[config.mk]
export PLATFORM = asap7
export DESIGN_NAME = serial_byte_receiver_flat
export DESIGN_NICKNAME = d
export VERILOG_FILES = /design/src/rtl/serial_byte_receiver_if.sv /design/src/rtl/serial_byte_receiver.sv /design/src/flat_wrapper.sv
export SDC_FILE = /design/constraint.sdc
export NUM_CORES = 1
export LEC_CHECK = 0
export BUFFER_PORTS_ARGS = -buffer_cell BUFx2_ASAP7_75t_R
export CORE_ASPECT_RATIO = 1.25
export CORE_MARGIN = 0.75
export CORE_UTILIZATION = 50
export CORNER = BC
export DETAILED_ROUTE_END_ITERATION = 7
export GPL_TIMING_DRIVEN = 0
export PLACE_DENSITY = 0.79
export SYNTH_ARGS = -nofsm -noshare
export SYNTH_HDL_FRONTEND = slang
export SYNTH_SLANG_ARGS = --single-unit
[constraint.sdc]
# times in ps, capacitances in fF
create_clock -name clock -period 380 [get_ports clock]
set_input_delay 76 -clock clock [delete_from_list [all_inputs] [get_ports clock]]
set_output_delay 76 -clock clock [all_outputs]
set_load 1 [all_outputs]
[src/rtl/serial_byte_receiver_if.sv]
// serial_byte_receiver_if: serial line in, received sample and status out
interface serial_byte_receiver_if #(parameter int DATA_BITS = 8);
    logic                 rx;
    logic [DATA_BITS-1:0] data_out;
    logic                 load;
    logic                 error;
    logic                 busy;
    modport master (input rx, output data_out, load, error, busy);
    modport slave  (output rx, input data_out, load, error, busy);
endinterface

[src/rtl/serial_byte_receiver.sv]
// serial_byte_receiver: oversampled async serial deserialiser (start, LSB-first data, stop)
// Define SERIAL_PARITY_CHECK_EN to add a parity bit between data and stop.
module serial_byte_receiver #(
    parameter int DATA_BITS  = 8,
    parameter int OVERSAMPLE = 16,
    parameter bit PARITY_ODD = 1'b0
) (
    input logic clock,
    input logic reset,
    input logic enable,
    serial_byte_receiver_if.master bus
);
`ifdef SERIAL_PARITY_CHECK_EN
    localparam bit PAR_EN = 1'b1;
`else
    localparam bit PAR_EN = 1'b0;
`endif
    localparam int CW = $clog2(OVERSAMPLE);
    localparam int BW = DATA_BITS > 1 ? $clog2(DATA_BITS) : 1;
    localparam logic [CW-1:0] HALF = CW'(OVERSAMPLE / 2 - 1);
    localparam logic [CW-1:0] LAST = CW'(OVERSAMPLE - 1);
    localparam logic [BW-1:0] TOP  = BW'(DATA_BITS - 1);
    typedef enum logic [2:0] {IDLE, START, DATA, PARITY, STOP, WAIT_IDLE} state_t;
    state_t               state;
    logic                 rx_meta, rx_sync, par_bit;
    logic [CW-1:0]        cnt;
    logic [BW-1:0]        idx;
    logic [DATA_BITS-1:0] shift, data_q;
    logic                 load_q, error_q, busy_q;
    always_ff @(posedge clock or negedge reset) begin
        if (!reset) begin
            state   <= IDLE;
            rx_meta <= 1'b1;
            rx_sync <= 1'b1;
            par_bit <= 1'b0;
            cnt     <= '0;
            idx     <= '0;
            shift   <= '0;
            data_q  <= '1;
            load_q  <= 1'b0;
            error_q <= 1'b0;
            busy_q  <= 1'b0;
        end else begin
            rx_meta <= bus.rx;
            rx_sync <= rx_meta;
            load_q  <= 1'b0;
            if (enable) begin
                case (state)
                    IDLE: if (!rx_sync) begin
                        state  <= START;
                        cnt    <= '0;
                        busy_q <= 1'b1;
                    end
                    // Mid-start-bit check rejects glitches shorter than half a bit
                    START: if (cnt == HALF) begin
                        cnt    <= '0;
                        idx    <= '0;
                        state  <= rx_sync ? IDLE : DATA;
                        busy_q <= !rx_sync;
                    end else cnt <= cnt + 1'b1;
                    DATA: if (cnt == LAST) begin
                        cnt   <= '0;
                        shift <= {rx_sync, shift[DATA_BITS-1:1]};
                        idx   <= idx == TOP ? idx : idx + 1'b1;
                        if (idx == TOP) state <= PAR_EN ? PARITY : STOP;
                    end else cnt <= cnt + 1'b1;
                    PARITY: if (cnt == LAST) begin
                        cnt     <= '0;
                        par_bit <= rx_sync;
                        state   <= STOP;
                    end else cnt <= cnt + 1'b1;
                    STOP: if (cnt == LAST) begin
                        cnt     <= '0;
                        state   <= rx_sync ? IDLE : WAIT_IDLE;
                        load_q  <= 1'b1;
                        busy_q  <= 1'b0;
                        data_q  <= shift;
                        error_q <= !rx_sync || (PAR_EN && (par_bit != ((^shift) ^ PARITY_ODD)));
                    end else cnt <= cnt + 1'b1;
                    // A held-low line must return high before another start is accepted
                    WAIT_IDLE: if (rx_sync) state <= IDLE;
                    default: state <= IDLE;
                endcase
            end
        end
    end
    assign bus.data_out = data_q;
    assign bus.load     = load_q;
    assign bus.error    = error_q;
    assign bus.busy     = busy_q;
endmodule

[src/flat_wrapper.sv]
// flat-port wrapper written by rule: the top's interface ports become plain ports
module serial_byte_receiver_flat 
#(
    parameter int DATA_BITS  = 8,
    parameter int OVERSAMPLE = 16,
    parameter bit PARITY_ODD = 1'b0
)
  (clock, reset, enable, bus_rx, bus_data_out, bus_load, bus_error, bus_busy);
  serial_byte_receiver_if #(.DATA_BITS(DATA_BITS)) bus_i ();
  input logic clock;
  input logic reset;
  input logic enable;
  input wire logic [$bits(bus_i.rx)-1:0] bus_rx;
  output wire logic [$bits(bus_i.data_out)-1:0] bus_data_out;
  output wire logic [$bits(bus_i.load)-1:0] bus_load;
  output wire logic [$bits(bus_i.error)-1:0] bus_error;
  output wire logic [$bits(bus_i.busy)-1:0] bus_busy;
  assign bus_i.rx = bus_rx;
  assign bus_data_out = bus_i.data_out;
  assign bus_load = bus_i.load;
  assign bus_error = bus_i.error;
  assign bus_busy = bus_i.busy;
  serial_byte_receiver #(.DATA_BITS(DATA_BITS), .OVERSAMPLE(OVERSAMPLE), .PARITY_ODD(PARITY_ODD)) u_core (.clock(clock), .reset(reset), .enable(enable), .bus(bus_i));
endmodule
==> flow_summary_export.csv, run 1 <==
group,metric,value,unit
sta,max_clock_freq,4934,MHz
floorplan,dieArea,68.13,um^2
cells_and_area,final_cells,262,
sta,fin_worst_skew,2.722,ps
worst_setup_path,critPathLaunchType,"register",
placed_design,dp_cells,254,
sta,fin_ws,177.3,ps
route,route.detailed.drc,0,
cells_and_area,seqCellArea,11.75,um^2
min_path,hold_path_class,"reg -> reg",
floorplan,io_pins,15,
route,drtIter0Drc,7,
worst_setup_path,crit_fanout,10,
yosys,postSynthCellCount,157,
yosys,yosys.area_share.xor_xnor,0.7047,%
clock_network,cts_tree,"built",
sta,rsz0062_at_grt,"false",
clock_network,clockBufferDepth,2,
cells_and_area,finalNetCount,211,
cells_and_area,drive_gt1_share,28.85,%
clock_network,clock_latency,36,ps
yosys,synth_compound_area_share,17.75,%
yosys,synthTopCellsByCount,"DFFASRHQNx1, INVx1, OA21x2, NAND2x1, AND2x2",
cells_and_area,fill_cells,224,
yosys,synth_ff_type,"DFFASRHQNx1",
route,wl_per_cell,1.355,um
route,ant_nets,0,
yosys,avgSynthCellArea,0.1450,um^2
clock_network,clkTransAtPathRegs,20,ps
yosys,synth-simple-area-share,22.36,%
yosys,synth_area,22.76,um^2
sta,hold_ws,31.63,ps
sta,post-route-min-period,202.7,ps
yosys,synth_top_area_cell,"DFFASRHQNx1",
power,p_leak,0.01292,uW
worst_setup_path,cp-end-kind,"register",
worst_setup_path,arrival,226,ps
sta,final_hold_viol_count,0,
status,status,"finished clean",
worst_setup_path,timing.rr.start,"u_core.cnt[0]",
floorplan,initial_core_util,52.08,%
cells_and_area,diodes,0,
cells_and_area,area_growth,20.12,%
clock_network,cts.sinks,31,
clock_network,cts_hold_buf,0,
yosys,async_reset_ff_share,100.0,%
yosys,synth.most_common_cell,"DFFASRHQNx1",
clock_network,cts_buffers,5,
placed_design,gp_congestion,0.5026,
cells_and_area,multiInputGateArea,9.287,um^2
global_route,grt_max_degree,32,
route,viasPerCell,5.844,
floorplan,die_y,9.043,um
sta,setup_viol,0,
clock_network,cts_resized,0,
worst_setup_path,crit_type,"reg -> reg",
route,drtPass1Iterations,3,
yosys,synth-seq-area-share,51.63,%
worst_setup_path,reg2regPathDepth,5,
min_path,worstHoldPathCells,1,
yosys,synth_comb_area_leader,"simple AND/OR/NAND/NOR gates",
floorplan,core_area,43.70,um^2
min_path,whs_endpoint,"u_core.rx_sync",
placed_design,pre_cts_slack,171.0,ps
yosys,ys_seq_elements,31,
worst_setup_path,r2r_setup_slack,177,ps
yosys,yosysWarnings,1,
worst_setup_path,r2r_end,"u_core.bus.data_out[1]",
sta,finalSetupTns,0,ps
min_path,min_from,"u_core.rx_meta",
global_route,grt_pass1_vias,1475,
power,power.density,17060,nW/um^2
sta,worstMarginPinSlew,106.7,ps
clock_network,postCtsSetupBuffers,0,
route,wl,355,um
sta,slew_headroom,66.67,%
floorplan,num_rows,27,
global_route,grt_pass1_wl,621,um
cells_and_area,post-route-util,62.56,%
yosys,synth_top_area_share,51.63,%
job,cap_violations,0,
placed_design,io_buffers,13,
clock_network,h-tree-depth,2,
global_route,overflow,0,
route,vias,1531,
yosys,synth_area_leaders,"DFFASRHQNx1, OA21x2, AOI21x1, NAND2x1, AND2x2",
floorplan,die_x,7.534,um
power,peakVddDrop,2.946,mV
clock_network,cts_root_buffer,"BUFx2",
sta,report.final.slew_viol_count,0,
yosys,ys_types,26,
sta,fin_crit_sh,53.34,%
worst_setup_path,critPathRequiredTime,404,ps
worst_setup_path,startpoint,"u_core.cnt[0]",
yosys,synthAdderAreaFrac,0,%
global_route,track_usage,7.186,%
placed_design,dp.final_hpwl,264.6,um
-- routing by layer --
layer  vias up  routed length (um)  GRT usage, %
M1         586                   -             -
M2         850                 119         13.36
M3          80                 198         16.16
M4          15                  24         2.321
M5           0                  12         3.183
M6           0                   0             0
M7           -                   0             0
-- cells by family after synthesis --
group | after synthesis
flip-flops | 31
AO/OA/AOI/OAI | 38
AND/OR/NAND/NOR | 55
other | 1
buffers and inverters | 31
XOR/XNOR | 1
-- state kept, by name (all words and copies together), names as in the netlist --
| signal | cells |
|---|---|
| u_core.bus.busy | 1 |
| u_core.bus.data_out | 8 |
| u_core.bus.error | 1 |
| u_core.bus.load | 1 |
| u_core.cnt | 4 |
| u_core.idx | 3 |
| u_core.rx_meta | 1 |
| u_core.rx_sync | 1 |
| u_core.shift | 8 |
| u_core.state | 3 |
-- where the power goes --
group | total, uW | internal (uW) | switching (uW)
clock network | 82.0 | 42.0 | 40.0
logic | 208 | 99.7 | 108
registers | 176 | 151 | 25.6
-- per-stage QoR --
stage,total power (uW),instance area (um^2)
2_1_floorplan,353.7,24.07
3_3_place_gp,380.6,26.59
3_5_place_dp,385.7,26.59
4_1_cts,466.5,27.34
5_1_grt,482.8,27.34
6_report,466.4,27.34
-- area by class of cell --
type,instances,area share [%]
Inverter,24,3.947
Buffer,7,2.187
Timing Repair Buffer,13,3.467
Tap cell,54,5.760
Clock buffer,8,2.720
Sequential cell,31,42.99
Tie cell,31,4.960
Multi-Input combinational cell,94,33.97
-- placed cells by master, fill, tap and decap left out, drive strengths merged, types with 6 or more instances in the layout --
cell type and count:
NOR2 6, BUF 28, AO21 7, OA21 14, AND3 9, TIEHI 31
NAND2 13, AOI21 10, AND2 12, DFFASRHQN 31, INV 24
-- worst max path at each step --
stage / end / slack, ps / cells past startpoint
finish: u_core.bus.data_out[1] / 177 / 5
global route: u_core.bus.data_out[1] / 174 / 5
floorplan: u_core.bus.data_out[0] / 180 / 6
detailed placement: u_core.bus.data_out[1] / 171 / 6
global placement: u_core.bus.data_out[0] / 172 / 6
CTS: u_core.bus.data_out[1] / 177 / 5
-- worst max-delay path, cell delays in order, from the launching register on --
cell and delay (ps):
DFFASRHQNx1 60, OR4x1 39, OR4x2 37, INVx3 16
BUFx6f 19, OA21x2 16
No activity file was read; power rests on OpenSTA's default activity.
==> run 2: changes to the inputs <==
--- a/config.mk
+++ b/config.mk
@@ -12,7 +12,7 @@
 export CORNER = BC
 export DETAILED_ROUTE_END_ITERATION = 7
 export GPL_TIMING_DRIVEN = 0
-export PLACE_DENSITY = 0.79
+export PLACE_DENSITY = 0.82
 export SYNTH_ARGS = -nofsm -noshare
 export SYNTH_HDL_FRONTEND = slang
 export SYNTH_SLANG_ARGS = --single-unit
==> constraint.sdc (replaced) <==
# times in ps, capacitances in fF
create_clock -name clock -period 165 [get_ports clock]
set_input_delay 33 -clock clock [delete_from_list [all_inputs] [get_ports clock]]
set_output_delay 33 -clock clock [all_outputs]
set_load 1 [all_outputs]
==> run 2 against run 1 <==
  * Die area stayed put
  * Largest cell class unchanged
  * Design area is 9.5% higher
  * Critical endpoint is now u_core.state[2]
  * Non-clock buffer count is 18 higher
  * Sequential power is 120% higher
  * The flow now finishes with violations (setup timing)
==> flow_summary_export.csv, run 2 (synthesis results as in run 1) <==
group,metric,value,unit
status,status,"complete, but fails checks",
status,violations,"setup timing",
sta,fin_ws,-17.24,ps
sta,final_hold_viol_count,0,
clock_network,clock_latency,37,ps
route,drtIter0Drc,20,
placed_design,io_buffers,13,
sta,setup_viol,25,
sta,fin_worst_skew,2.761,ps
power,p_leak,0.01609,uW
floorplan,initial_core_util,52.08,%
sta,post-route-min-period,182.2,ps
power,switching_share,35.83,%
cells_and_area,stdcell_area,29.93,um^2
route,drtPass1Iterations,3,
global_route,track_usage,7.983,%
power,power.density,40620,nW/um^2
worst_setup_path,cpMaxStageDelayCell,"DFFASRHQNx1",
worst_setup_path,crit_fanout,4,
floorplan,io_pins,15,
power,p_clk_share,16.5,%
global_route,grt_pass1_wl,682,um
worst_setup_path,slowest_delay,49,ps
placed_design,gp_congestion,0.5098,
route,wl_per_cell,1.398,um
power,p_sw,435.7,uW
placed_design,dp.final_hpwl,255,um
worst_setup_path,crit_type,"reg -> reg",
sta,hold_ws,5.522,ps
worst_setup_path,path_delay_family,"simple AND/OR/NAND/NOR gates",
clock_network,cts.sinks,31,
worst_setup_path,critPathRequiredTime,198,ps
route,vias,1598,
floorplan,num_rows,27,
sta,finalSetupTns,-318.5,ps
clock_network,clockBufferDepth,2,
worst_setup_path,arrival,216,ps
min_path,hold_path_class,"in -> reg",
floorplan,core_area,43.70,um^2
route,ant_nets,0,
placed_design,dp_cells,254,
clock_network,h-tree-depth,2,
clock_network,clkTransAtPathRegs,20,ps
cells_and_area,final_cells,279,
cells_and_area,drive_gt1_share,37.33,%
floorplan,dieArea,68.13,um^2
global_route,grt_max_degree,32,
route,viasPerCell,5.728,
route,route.detailed.drc,0,
cells_and_area,diodes,0,
placed_design,placed_area,26.64,um^2
global_route,grt_pass1_vias,1557,
route,wl,390,um
power,peakVddDrop,8.754,mV
worst_setup_path,cp-end-kind,"register",
cells_and_area,area_growth,31.52,%
clock_network,cts_root_buffer,"BUFx2",
cells_and_area,finalNetCount,229,
power,combPwrFrac,51.4,%
sta,rsz0062_at_grt,"true",
power,internal_power,780.2,uW
clock_network,cts_buffers,5,
floorplan,die_y,9.043,um
worst_setup_path,critPathLaunchType,"register",
job,cap_violations,0,
sta,worstMarginPinSlew,111.9,ps
sta,report.final.slew_viol_count,0,
worst_setup_path,cp_cell_sequence,"OR4x1, AND3x1, OR4x2, OR3x1, OA21x2",
clock_network,cts_tree,"built",
worst_setup_path,path_buf_inv,0,
global_route,overflow,0,
sta,slew_headroom,65.03,%
sta,fin_crit_sh,110.4,%
sta,max_clock_freq,5487,MHz
power,p_seq_share,32.1,%
floorplan,die_x,7.534,um
cells_and_area,layout_common_cells,"DFFASRHQNx1, TIEHIx1, INVx1, BUFx2, BUFx3",
[run 2: path summary, 6_finish.rpt]
kind | from | endpoint | slack, ps | depth (start not counted)
min in group asynchronous | reset | u_core.bus.load | 12 | 1
hold reg to reg | u_core.rx_meta | u_core.rx_sync | 32 | 1
max in group asynchronous | reset | u_core.bus.data_out[1] | 103 | 1
setup reg to reg | u_core.cnt[2] | u_core.state[2] | -17 | 5
hold / removal | bus_rx | u_core.rx_meta | 6 | 2
setup / recovery | u_core.cnt[2] | u_core.state[2] | -17 | 5
[run 2: layout make-up]
class / instances / area [um^2]
multi-input combinational: 94 / 9.856
timing repair buffer: 31 / 2.683
tap: 54 / 1.575
inverter: 24 / 1.123
clock buffer: 7 / 0.7727
tie: 31 / 1.356
buffer: 7 / 0.8165
fill: 222 / 13.76
sequential: 31 / 11.75
[run 2: per-layer routing]
metal / global-route usage, % / up-vias / wire length (um)
M3: 18.35 / 81 / 222
M2: 14.89 / 881 / 126
M7: 0 / - / 0
M1: - / 621 / -
M6: 0 / 0 / 0
M5: 2.785 / 0 / 9
M4: 2.688 / 15 / 31
[run 2: metrics by stage]
step	total power [uW]	setup WS, ps	utilization, %
4_1_cts	1194	-14.01	67.77
3_3_place_gp	885.5	-29.47	60.96
5_1_grt	1258	-21.19	68.50
3_5_place_dp	889.4	-29.03	60.96
2_1_floorplan	817.4	-19.58	-
6_report	1216	-17.24	68.50
[run 2: repair_timing]
item / CTS / global route
setup endpoints to repair: 29 / 27
hold buffers: 1 / 0
setup buffers: 15 / 1
pin swaps: 10 / 8
gates resized for setup: 19 / 2
cloned: 1 / 0
endpoints found under the hold margin: 1 / 0
[run 2: power groups by stage]
stage	logic [uW]	clock network [uW]	registers, uW
floorplan	411	0	406
global placement	473	0	413
detailed placement	476	0	414
CTS	604	203	387
global route	651	213	393
finish	625	201	390
==> run 3: changes to the inputs <==
==> constraint.sdc (replaced) <==
# times in ps, capacitances in fF
create_clock -name clock -period 165 [get_ports clock]
set_input_delay 8.25 -clock clock [delete_from_list [all_inputs] [get_ports clock]]
set_output_delay 8.25 -clock clock [all_outputs]
set_load 1 [all_outputs]
==> run 3 against run 2 <==
  * The flow still finishes with violations (setup timing)
  * Clock power is essentially flat
  * Critical path type unchanged
  * Clock-buffer cell count is the same
  * Hold slack lost 3.1 ps
  * Critical endpoint unchanged
  * Core utilization grew 0.87 points
  * Critical path depth grew 1
  * Largest power group unchanged
  * Register-to-register slack is essentially flat
  * Sequential power is essentially flat
  * Clock skew grew 0.29 ps
  * Power grew 0.72%
==> flow_summary_export.csv, run 3 (synthesis results as in run 1) <==
group,metric,value,unit
cells_and_area,diodes,0,
route,route.detailed.drc,0,
worst_setup_path,timing.rr.start,"u_core.cnt[1]",
route,viasPerCell,5.697,
floorplan,core_area,43.70,um^2
clock_network,clock_latency,37,ps
cells_and_area,stdcell_area,30.31,um^2
min_path,hold_path_class,"in -> reg",
floorplan,io_pins,15,
sta,slew_headroom,64.96,%
sta,max_clock_freq,5496,MHz
min_path,min_from,"enable",
route,drtPass1Iterations,2,
min_path,worstHoldPathCells,3,
clock_network,clkTransAtPathRegs,21,ps
route,m4WireLength,28,um
global_route,grt_max_degree,32,
route,wl_m3,225,um
power,p_leak,0.01635,uW
route,drt-m2-wl,136,um
worst_setup_path,cp-end-kind,"register",
global_route,grt_pass1_vias,1562,
sta,hold_ws,2.433,ps
placed_design,dp.final_hpwl,255,um
sta,post-route-min-period,181.9,ps
worst_setup_path,critPathRequiredTime,199,ps
sta,fin_crit_sh,110.3,%
sta,finalSetupTns,-307.5,ps
worst_setup_path,critPathLaunchType,"register",
sta,report.final.slew_viol_count,0,
placed_design,placed_area,26.64,um^2
clock_network,clockBufferDepth,2,
clock_network,cts_buffers,5,
worst_setup_path,reg2regPathDepth,6,
cells_and_area,drive_gt1_share,38.70,%
route,drtIter0Drc,19,
floorplan,die_y,9.043,um
worst_setup_path,startpoint,"u_core.cnt[1]",
global_route,track_usage,7.994,%
worst_setup_path,arrival,216,ps
route,ant_nets,0,
worst_setup_path,crit_fanout,4,
cells_and_area,area_growth,33.19,%
sta,worstMarginPinSlew,112.1,ps
floorplan,num_rows,27,
global_route,grt_pass1_wl,682,um
sta,fin_worst_skew,3.046,ps
sta,final_hold_viol_count,0,
sta,rsz0062_at_grt,"true",
placed_design,io_buffers,13,
cells_and_area,finalNetCount,234,
cells_and_area,post-route-util,69.37,%
route,wl,398,um
cells_and_area,layout_common_cells,"DFFASRHQNx1, TIEHIx1, BUFx2",
power,power.density,40400,nW/um^2
route,wl_per_cell,1.401,um
power,peakVddDrop,9.701,mV
clock_network,cts_tree,"built",
clock_network,h-tree-depth,2,
floorplan,die_x,7.534,um
route,vias,1618,
sta,fin_ws,-16.94,ps
global_route,overflow,0,
sta,setup_viol,25,
placed_design,gp_congestion,0.5098,
floorplan,initial_core_util,52.08,%
status,status,"complete, but fails checks",
floorplan,dieArea,68.13,um^2
job,cap_violations,0,
worst_setup_path,r2r_setup_slack,-17,ps
worst_setup_path,crit_type,"reg -> reg",
clock_network,cts_root_buffer,"BUFx2",
clock_network,cts.sinks,31,
status,violations,"setup timing",
## run 3: cell type report
type | instances | area [um^2]
tap | 54 | 1.575
multi-input combinational | 94 | 9.856
timing repair buffer | 36 | 3.062
clock buffer | 7 | 0.7727
buffer | 7 | 0.8165
tie | 31 | 1.356
sequential | 31 | 11.75
fill | 217 | 13.38
inverter | 24 | 1.123
## run 3: routing by layer
metal	vias to the layer above	GRT usage, %	share of wire [%]
M1	631	-	-
M2	893	15.01	34
M3	78	18.45	57
M4	16	2.688	7.0
M5	0	2.586	2.0
M6	0	0	0
M7	-	0	0
## run 3: metrics by stage
| step | setup WS [ps] | std cells | total power [uW] |
|---|---|---|---|
| after detailed placement | -29.03 | 254 | 889.4 |
| after global placement | -29.47 | 254 | 885.5 |
| after global routing | -21.51 | 284 | 1267 |
| after CTS | -14.01 | 281 | 1196 |
| final | -16.94 | 284 | 1225 |
| after floorplan | -19.58 | 187 | 817.4 |
## run 3: repair_timing
| action | CTS | global route |
|---|---|---|
| endpoints found under the hold margin | 22 | 1 |
| pin swaps | 10 | 8 |
| endpoints found under the setup margin | 29 | 27 |
| setup buffers | 15 | 2 |
| cloned | 1 | 0 |
| hold buffers | 4 | 1 |
| gates resized for setup | 19 | 2 |
## run 3: where the power goes
part,internal [uW],total [uW],leakage (uW),switching (uW)
Clock,109,202,0.000598,93.6
Combinational,330,633,0.0120,302
Sequential,347,390,0.00370,42.6
Total,786,1220,0.0163,439
## run 3: worst paths after layout
path / endpoint
worst min register to register: u_core.rx_sync
worst max register to register: u_core.state[2]
worst min-delay path: u_core.idx[2]
worst max-delay path: u_core.state[2]
min in group asynchronous: u_core.bus.load
max in group asynchronous: u_core.bus.data_out[1]
## run 3: worst max-delay path, stage by stage, from the launching register on
cell,delay [ps]
DFFASRHQNx1,47
BUFx3,19
OR3x2,27
OA211x2,22
OA21x2,21
OR3x1,24
OA21x2,18
